==> config.mk <==
export PLATFORM = ihp-sg13g2
export DESIGN_NAME = r_type_issue_ctrl
export DESIGN_NICKNAME = d
export VERILOG_FILES = /design/src/rtl/r_type_issue_ctrl.sv
export SDC_FILE = /design/constraint.sdc
export NUM_CORES = 2
export LEC_CHECK = 0
export ABC_AREA = 1
export BUFFER_PORTS_ARGS = -buffer_cell sg13g2_buf_4
export CORE_ASPECT_RATIO = 0.7
export CORE_MARGIN = 20
export CORE_UTILIZATION = 25
export DETAILED_ROUTE_END_ITERATION = 12
export PLACE_DENSITY = 0.48
export SLEW_MARGIN = 20
export SYNTH_ARGS = -nofsm -noshare
export SYNTH_HDL_FRONTEND = slang
export SYNTH_SLANG_ARGS = --single-unit
export TNS_END_PERCENT = 20
==> constraint.sdc <==
create_clock -name clk -period 1.9 [get_ports clk]
set_input_delay 0.475 -clock clk [delete_from_list [all_inputs] [get_ports clk]]
set_output_delay 0.475 -clock clk [all_outputs]
set_load 0.005 [all_outputs]
==> src/rtl/r_type_issue_ctrl.sv <==
// Multi-cycle R-type issue controller: IDLE/DECODE/EXEC/WB around an external combinational ALU.
// Optional OVF_TRAP_EN: signed add/sub overflow is detected locally and traps (no writeback, err set).
module r_type_issue_ctrl (
   input  logic        clk,
   input  logic        rst,
   input  logic        instr_valid,
   output logic        instr_ready,
   input  logic [31:0] instr,
   input  logic        load_en,
   input  logic [4:0]  load_addr,
   input  logic [31:0] load_data,
   output logic [2:0]  alu_op,
   output logic [31:0] alu_a,
   output logic [31:0] alu_b,
   input  logic [31:0] alu_result,
   input  logic        alu_zf,
   input  logic        alu_of,
   output logic        done,
   output logic        err,
   output logic        zf_q,
   output logic        of_q,
   input  logic [4:0]  dbg_addr,
   output logic [31:0] dbg_data
);
   typedef enum logic [1:0] {IDLE, DECODE, EXEC, WB} state_t;
   state_t state_q, state_d;

   logic [31:0] rf_q [32];
   logic [5:0]  opc_q, funct_q;
   logic [4:0]  rs_q, rt_q, rd_q;
   logic [2:0]  alu_op_q, op_d;
   logic [31:0] alu_a_q, alu_b_q, res_q;
   logic        illegal_q, illegal_d, zf_c_q, of_c_q, trap_q, of_c_d, trap_d;
   logic        err_q, zf_out_q, of_out_q;
   logic        accept, wb_we;
   logic        unused_bits;

   assign accept = instr_valid && instr_ready;

   // state register
   always_ff @(posedge clk) begin
      if (rst) state_q <= IDLE;
      else     state_q <= state_d;
   end

   // next state: fixed latency, illegal instructions walk the same path
   always_comb begin
      state_d = state_q;
      case (state_q)
         IDLE:    if (accept) state_d = DECODE;
         DECODE:  state_d = EXEC;
         EXEC:    state_d = WB;
         default: state_d = IDLE;
      endcase
   end

   // outputs
   always_comb begin
      instr_ready = (state_q == IDLE) && !load_en;
      done        = (state_q == WB);
   end

   always_comb begin
      illegal_d = 1'b0;
      op_d      = 3'b000;
      if (opc_q != 6'b000000) illegal_d = 1'b1;
      else begin
         case (funct_q)
            6'b100100: op_d = 3'b000;
            6'b100101: op_d = 3'b001;
            6'b100110: op_d = 3'b010;
            6'b100111: op_d = 3'b011;
            6'b100000: op_d = 3'b100;
            6'b100010: op_d = 3'b101;
            6'b101010: op_d = 3'b110;
            6'b000100: op_d = 3'b111;
            default:   illegal_d = 1'b1;
         endcase
      end
   end

`ifdef OVF_TRAP_EN
   logic unused_of;
   assign unused_of = alu_of;
   always_comb begin
      of_c_d = 1'b0;
      if (alu_op_q == 3'b100)
         of_c_d = (alu_a_q[31] == alu_b_q[31]) && (alu_result[31] != alu_a_q[31]);
      else if (alu_op_q == 3'b101)
         of_c_d = (alu_a_q[31] != alu_b_q[31]) && (alu_result[31] != alu_a_q[31]);
      trap_d = of_c_d;
   end
`else
   always_comb begin
      of_c_d = alu_of;
      trap_d = 1'b0;
   end
`endif

   assign wb_we = (state_q == WB) && !illegal_q && !trap_q && (rd_q != 5'd0);

   always_ff @(posedge clk) begin
      if (rst) begin
         {opc_q, funct_q, rs_q, rt_q, rd_q} <= '0;
         alu_op_q  <= 3'b000;
         alu_a_q   <= '0;
         alu_b_q   <= '0;
         res_q     <= '0;
         illegal_q <= 1'b0;
         zf_c_q    <= 1'b0;
         of_c_q    <= 1'b0;
         trap_q    <= 1'b0;
         err_q     <= 1'b0;
         zf_out_q  <= 1'b0;
         of_out_q  <= 1'b0;
         for (int i = 0; i < 32; i++) rf_q[i] <= '0;
      end else begin
         case (state_q)
            IDLE: begin
               if (load_en && load_addr != 5'd0) rf_q[load_addr] <= load_data;
               if (accept) begin
                  opc_q   <= instr[31:26];
                  rs_q    <= instr[25:21];
                  rt_q    <= instr[20:16];
                  rd_q    <= instr[15:11];
                  funct_q <= instr[5:0];
               end
            end
            DECODE: begin
               alu_a_q   <= rf_q[rs_q];
               alu_b_q   <= rf_q[rt_q];
               alu_op_q  <= op_d;
               illegal_q <= illegal_d;
            end
            EXEC: begin
               res_q  <= alu_result;
               zf_c_q <= alu_zf;
               of_c_q <= of_c_d;
               trap_q <= trap_d;
            end
            default: begin
               if (wb_we) rf_q[rd_q] <= res_q;
               if (!illegal_q) begin
                  zf_out_q <= zf_c_q;
                  of_out_q <= of_c_q;
               end
               err_q <= err_q | illegal_q | trap_q;
            end
         endcase
      end
   end

   assign alu_op      = alu_op_q;
   assign alu_a       = alu_a_q;
   assign alu_b       = alu_b_q;
   assign err         = err_q;
   assign zf_q        = zf_out_q;
   assign of_q        = of_out_q;
   assign dbg_data    = (dbg_addr == 5'd0) ? 32'd0 : rf_q[dbg_addr];
   assign unused_bits = ^instr[10:6];
endmodule
# Word-level counts from Yosys, hierarchy flattened

Memories as Yosys holds them, arrays and structs flattened. A register that Yosys moved wholly into a read port is not among the register bits.
Cells that the tools add are included.

Memories: 1
Bits in writable memories: 1,024
Flip-flop bits (word level): 70
Output and inout port bits: 104

Memories:

| name | depth | width | read ports | clocked after Yosys merged registers in | write ports | RTL line | source |
|---|---|---|---|---|---|---|---|
| rf_q | 32    | 32    | 3          | 2                                       | 32          | 28       | `logic [31:0] rf_q [32];` |

Reduce and logical (&&, ||, !) cells: 18
Bitwise logic cells: 3
Multiplexer cells: 23
Eq/ne operators: 12

Operators by type and width:

| operator                                                        | number |
|---|---|
| 32-bit 2-to-1 mux                                               | 3 |
| 32-bit OR reduction                                             | 2 |
| 6-bit == test, second input constant                            | 7 |
| 3-bit one-hot mux with 7 select lines                           | 1 |
| 1-bit 2-to-1 mux                                                | 14 |
| 5-bit 2-to-1 mux                                                | 2 |
| 5-bit nonzero test                                              | 2 |
| 8-bit OR reduction                                              | 1 |
| 6-bit by 3-bit == test with 1-bit output, second input constant | 1 |
| 2-bit one-hot mux with 3 select lines                           | 1 |
| 6-bit nonzero test                                              | 1 |
| 1-bit logical AND                                               | 5 |
| 5-bit logical NOT                                               | 1 |
| 2-bit == test, second input constant                            | 2 |
| 2-bit AND reduction                                             | 2 |
| 3-bit 2-to-1 mux                                                | 1 |
| 3-bit OR reduction                                              | 1 |
| 2-bit by 1-bit == test with 1-bit output, second input constant | 1 |
| 1-bit logical NOT                                               | 2 |
| 2-bit logical NOT                                               | 1 |
| 2-bit 2-to-1 mux                                                | 1 |
| 2-bit inequality test, second input constant                    | 1 |
| 1-bit NOT                                                       | 2 |
| 1-bit OR                                                        | 1 |

# Depth between registers and ports, before layout

Word-level depth: 9
Gate-level depth with buffers: 16
Gate-level depth less buffers: 11

# Worst setup path after synthesis

Ideal clock, no wire load.

Path kind: input -> output
Start: in dbg_addr[1]
End: out dbg_data[9]
Path buffers: 5
Stages on the path: 10
Slack: 103 ps
Arrival time: 1,322 ps
Cells stage by stage: buf_4 > inv_1 > buf_4 > buf_4 > buf_4 > buf_2 > nor2_1 > a221oi_1 > nor2_1 > nor2_1

Word-level cells in the longest chain between the ends: 2
Elaborated cells on any way between the ends: 3
Those cells by class: 1 x mux; 1 x reduce/logical; 1 x memory

Ends and longest elaborated chain:

| item                                                                | RTL line | source |
|---|---|---|
| start, declared                                                     | 22       | `input logic [4:0] dbg_addr,` |
| memory read 32 x 32 bit / 5-bit logical NOT (equally long branches) | --       |  |
| 32-bit 2-to-1 mux (*)                                               | 159      | `assign dbg_data = (dbg_addr == 5'd0) ? 32'd0 : rf_q[dbg_addr];` |
| end, declared                                                       | 23       | `output logic [31:0] dbg_data` |

Every way passes the cells marked *; elsewhere a longest branch is shown, timed or not.

# Worst setup path in the final report

Start: in dbg_addr[2]
End: out dbg_data[7]

Same word-level chain as after synthesis.

==> results.sh <==
export IMPL_status="finished, violations left"
export IMPL_violations="setup timing"
export IMPL_pwr_share_clk_pct=35.9
export IMPL_placed_cell_area_um2=176000
export IMPL_hold_class="input pin to register"
export IMPL_drt_pass1_iterations=5
export IMPL_synth_xor_area_share_pct=0
export IMPL_grt_overflow=0
export IMPL_gp_congestion=0.560
export IMPL_portBuffers=210
export IMPL_cts_tree="built"
export IMPL_combPwrFrac_pct=15.4
export IMPL_layout_common_cells="nand2_1, nand3_1, tiehi"
export IMPL_dp_final_hpwl_mm=520
export IMPL_die_area_um2=675000
export IMPL_drc_errors=0
export IMPL_ys_types=34
export IMPL_antenna_left=0
export IMPL_min_period_ns=2.39
export IMPL_htreeDepth=5
export IMPL_dp_slack_ns=-1.10
export IMPL_cts_root_buf="buf_16"
export IMPL_drive_gt1_share_pct=18.9
export IMPL_grt_antenna_before_repair=1
export IMPL_netSwitchingFraction_pct=22.8
export IMPL_ir_worst_vdd_mv=34.9
export IMPL_clock_skew_final_ns=0.0326
export IMPL_synthMuxAreaShare_pct=0.452
export IMPL_cts_max_path_buffers=4
export IMPL_clkSinkCount=1126
export IMPL_die_w_um=974
export IMPL_n_tap_cell=0
export IMPL_worst_pin_slew_ns=0.481
export IMPL_rows=172
export IMPL_end_kind="output port"
export IMPL_final_common_cell="nand2_1"
export IMPL_synth_compound_area_share_pct=12.5
export IMPL_wl_per_cell_um=44.6
export IMPL_synth_avg_cell_area_um2=12.8
export IMPL_startpoint_type="input pin"
export IMPL_first_iter_violations=6885
export IMPL_wl_metal4_mm=34.3
export IMPL_sequentialPowerShare_pct=48.7
export IMPL_clock_latency_ns=0.44
export IMPL_synth_area_um2=153000
export IMPL_drv_fanout=0
export IMPL_routed_wl_mm=642
export IMPL_grt_max_degree=9
export IMPL_worst_slack_ns=-0.495
export IMPL_postSynthCellCount=11900
export IMPL_start_util_pct=25.1
export IMPL_drv_cap=0
export IMPL_path_clk_slew_ns=0.02
export IMPL_rsz0062_at_grt="true"
export IMPL_total_power_mw=67.4
export IMPL_vias=90400
export IMPL_p_sw_mw=15.4
export IMPL_slew_headroom_pct=80.8
export IMPL_areaGrowthSynthToFinish_pct=26.8
export IMPL_setup_violations_final=34
export IMPL_grt_pass1_vias=87800
export IMPL_yosysWarnings=1
export IMPL_num_io_pins=216
export IMPL_fmax_ghz=0.418
export IMPL_core_um2=607000
export IMPL_nets=14500
export IMPL_ys_ff_latch=1126
export IMPL_period_share_pct=126
export IMPL_drv_slew=0
export IMPL_power_density_nw_per_um2=349
export IMPL_design_area_um2=193000
export IMPL_power_leakage_nw=27000
export IMPL_dieHeight_um=694
export IMPL_hold_slack_ns=0.200
export IMPL_synth_flop_cell="dfrbpq_1"
export IMPL_wl_metal2_mm=249
export IMPL_cp_max_fo=4
export IMPL_dr_wl_metal3_mm=347
export IMPL_crit_type="input pin to output port"
export IMPL_grt_usage_pct=11.7
export IMPL_ys_seq_area_share_pct=36.2
export IMPL_grt_first_pass_wirelength_mm=852
export IMPL_worstPathRequired_ns=1.42
export IMPL_crit_arrival_ns=1.92
export IMPL_synth_comb_area_leader="simple AND/OR/NAND/NOR gates"
export IMPL_finalHoldViolCount=0
export IMPL_via_per_inst=6.28
export IMPL_cts_made_buffers=182
export IMPL_nFillCells=40900
export IMPL_internal_power_mw=52.0
export IMPL_synthSimpleGateAreaFrac_pct=34.4
==> area by class of cell <==
| cell class | count | area, um2 | share of cell area, % |
|---|---|---|---|
| inverter | 800 | 5280 | 2.73 |
| timing repair buffer | 2666 | 42300 | 21.8 |
| multi-input combinational | 8457 | 73400 | 37.9 |
| sequential | 1126 | 55200 | 28.5 |
| clock buffer | 201 | 9120 | 4.71 |
| antenna | 5 | 27.2 | 0.0141 |
| tie | 1126 | 8170 | 4.23 |
| clock inverter | 1 | 7.26 | 0.00375 |
==> sequential cells by signal, summed over array words and instances, names as in the netlist, 5 cells and up <==
register,count
res_q,32
alu_b,32
rf_q,992
rt_q,5
alu_a,32
opc_q,6
rs_q,5
funct_q,6
rd_q,5
==> final timing paths <==
check	slack [ns]	to	from	depth (start not counted)
hold / removal	0.20	res_q[9]	alu_result[9]	3
hold reg to reg	0.29	of_q	of_c_q	2
setup / recovery	-0.49	dbg_data[7]	dbg_addr[2]	16
setup reg to reg	-0.05	alu_b[11]	rt_q[0]	11
==> cell usage after synthesis, drive strengths merged, types with 58 or more instances <==
cell type     n  area share (%)
inv         800             3.3
a22oi        82            0.58
nor3         58            0.35
nand2      3660              19
dfrbpq     1126              36
nand2b       90            0.54
nor2b        65            0.39
nand3      2181              13
o21ai       815             4.8
nor2        276             1.3
buf        1537              13
a21oi      1163             6.9
==> kinds of logic after synthesis <==
group,count (synthesis)
mux,38
compound gates,2078
buf+inv,2337
flops,1126
simple gates,6341
other cells,1
==> through the flow <==
stage	instances	util (%)	setup TNS, ns
2_1_floorplan	13000	-	0
3_3_place_gp	14000	29.0	-255.13
3_5_place_dp	14000	29.0	-267.11
4_1_cts	14300	31.0	-16.52
5_1_grt	14400	31.9	-88.59
6_report	14400	31.9	-12.01
==> power groups by stage <==
stage	Sequential (mW)	Clock (mW)	Combinational, mW
2_1_floorplan	33.0	0	4.47
3_3_place_gp	33.1	0	9.58
3_5_place_dp	33.1	0	9.56
4_1_cts	32.8	24.0	9.87
5_1_grt	32.8	25.0	11.0
6_report	32.8	24.2	10.4
==> critical path: stages <==
cell      delay [ns]
buf_16          0.06
nor2_2          0.14
buf_1           0.12
nand2_2         0.07
buf_2           0.09
nor2_2          0.12
buf_8           0.12
buf_1           0.08
a21o_1          0.13
nor3_2          0.04
buf_2           0.11
nand2_1         0.05
nand2_2         0.06
nand2b_2        0.07
buf_8           0.10
buf_8           0.07
==> what timing repair did <==
action	4_1_cts	5_1_grt
setup buffers	59	113
resized for setup	292	516
endpoints found under the hold margin	0	1
endpoints found under the setup margin	322	1038
pin swaps	89	130
hold buffers	0	1
==> layer usage <==
| metal | global-route usage (%) | part of all wire (%) |
|---|---|---|
| Metal3 | 23.5 | 54 |
| Metal5 | 0.621 | 1.8 |
| Metal4 | 0.689 | 5.3 |
| Metal2 | 21.7 | 39 |
Note: power is estimated with default switching activity, not from simulation.
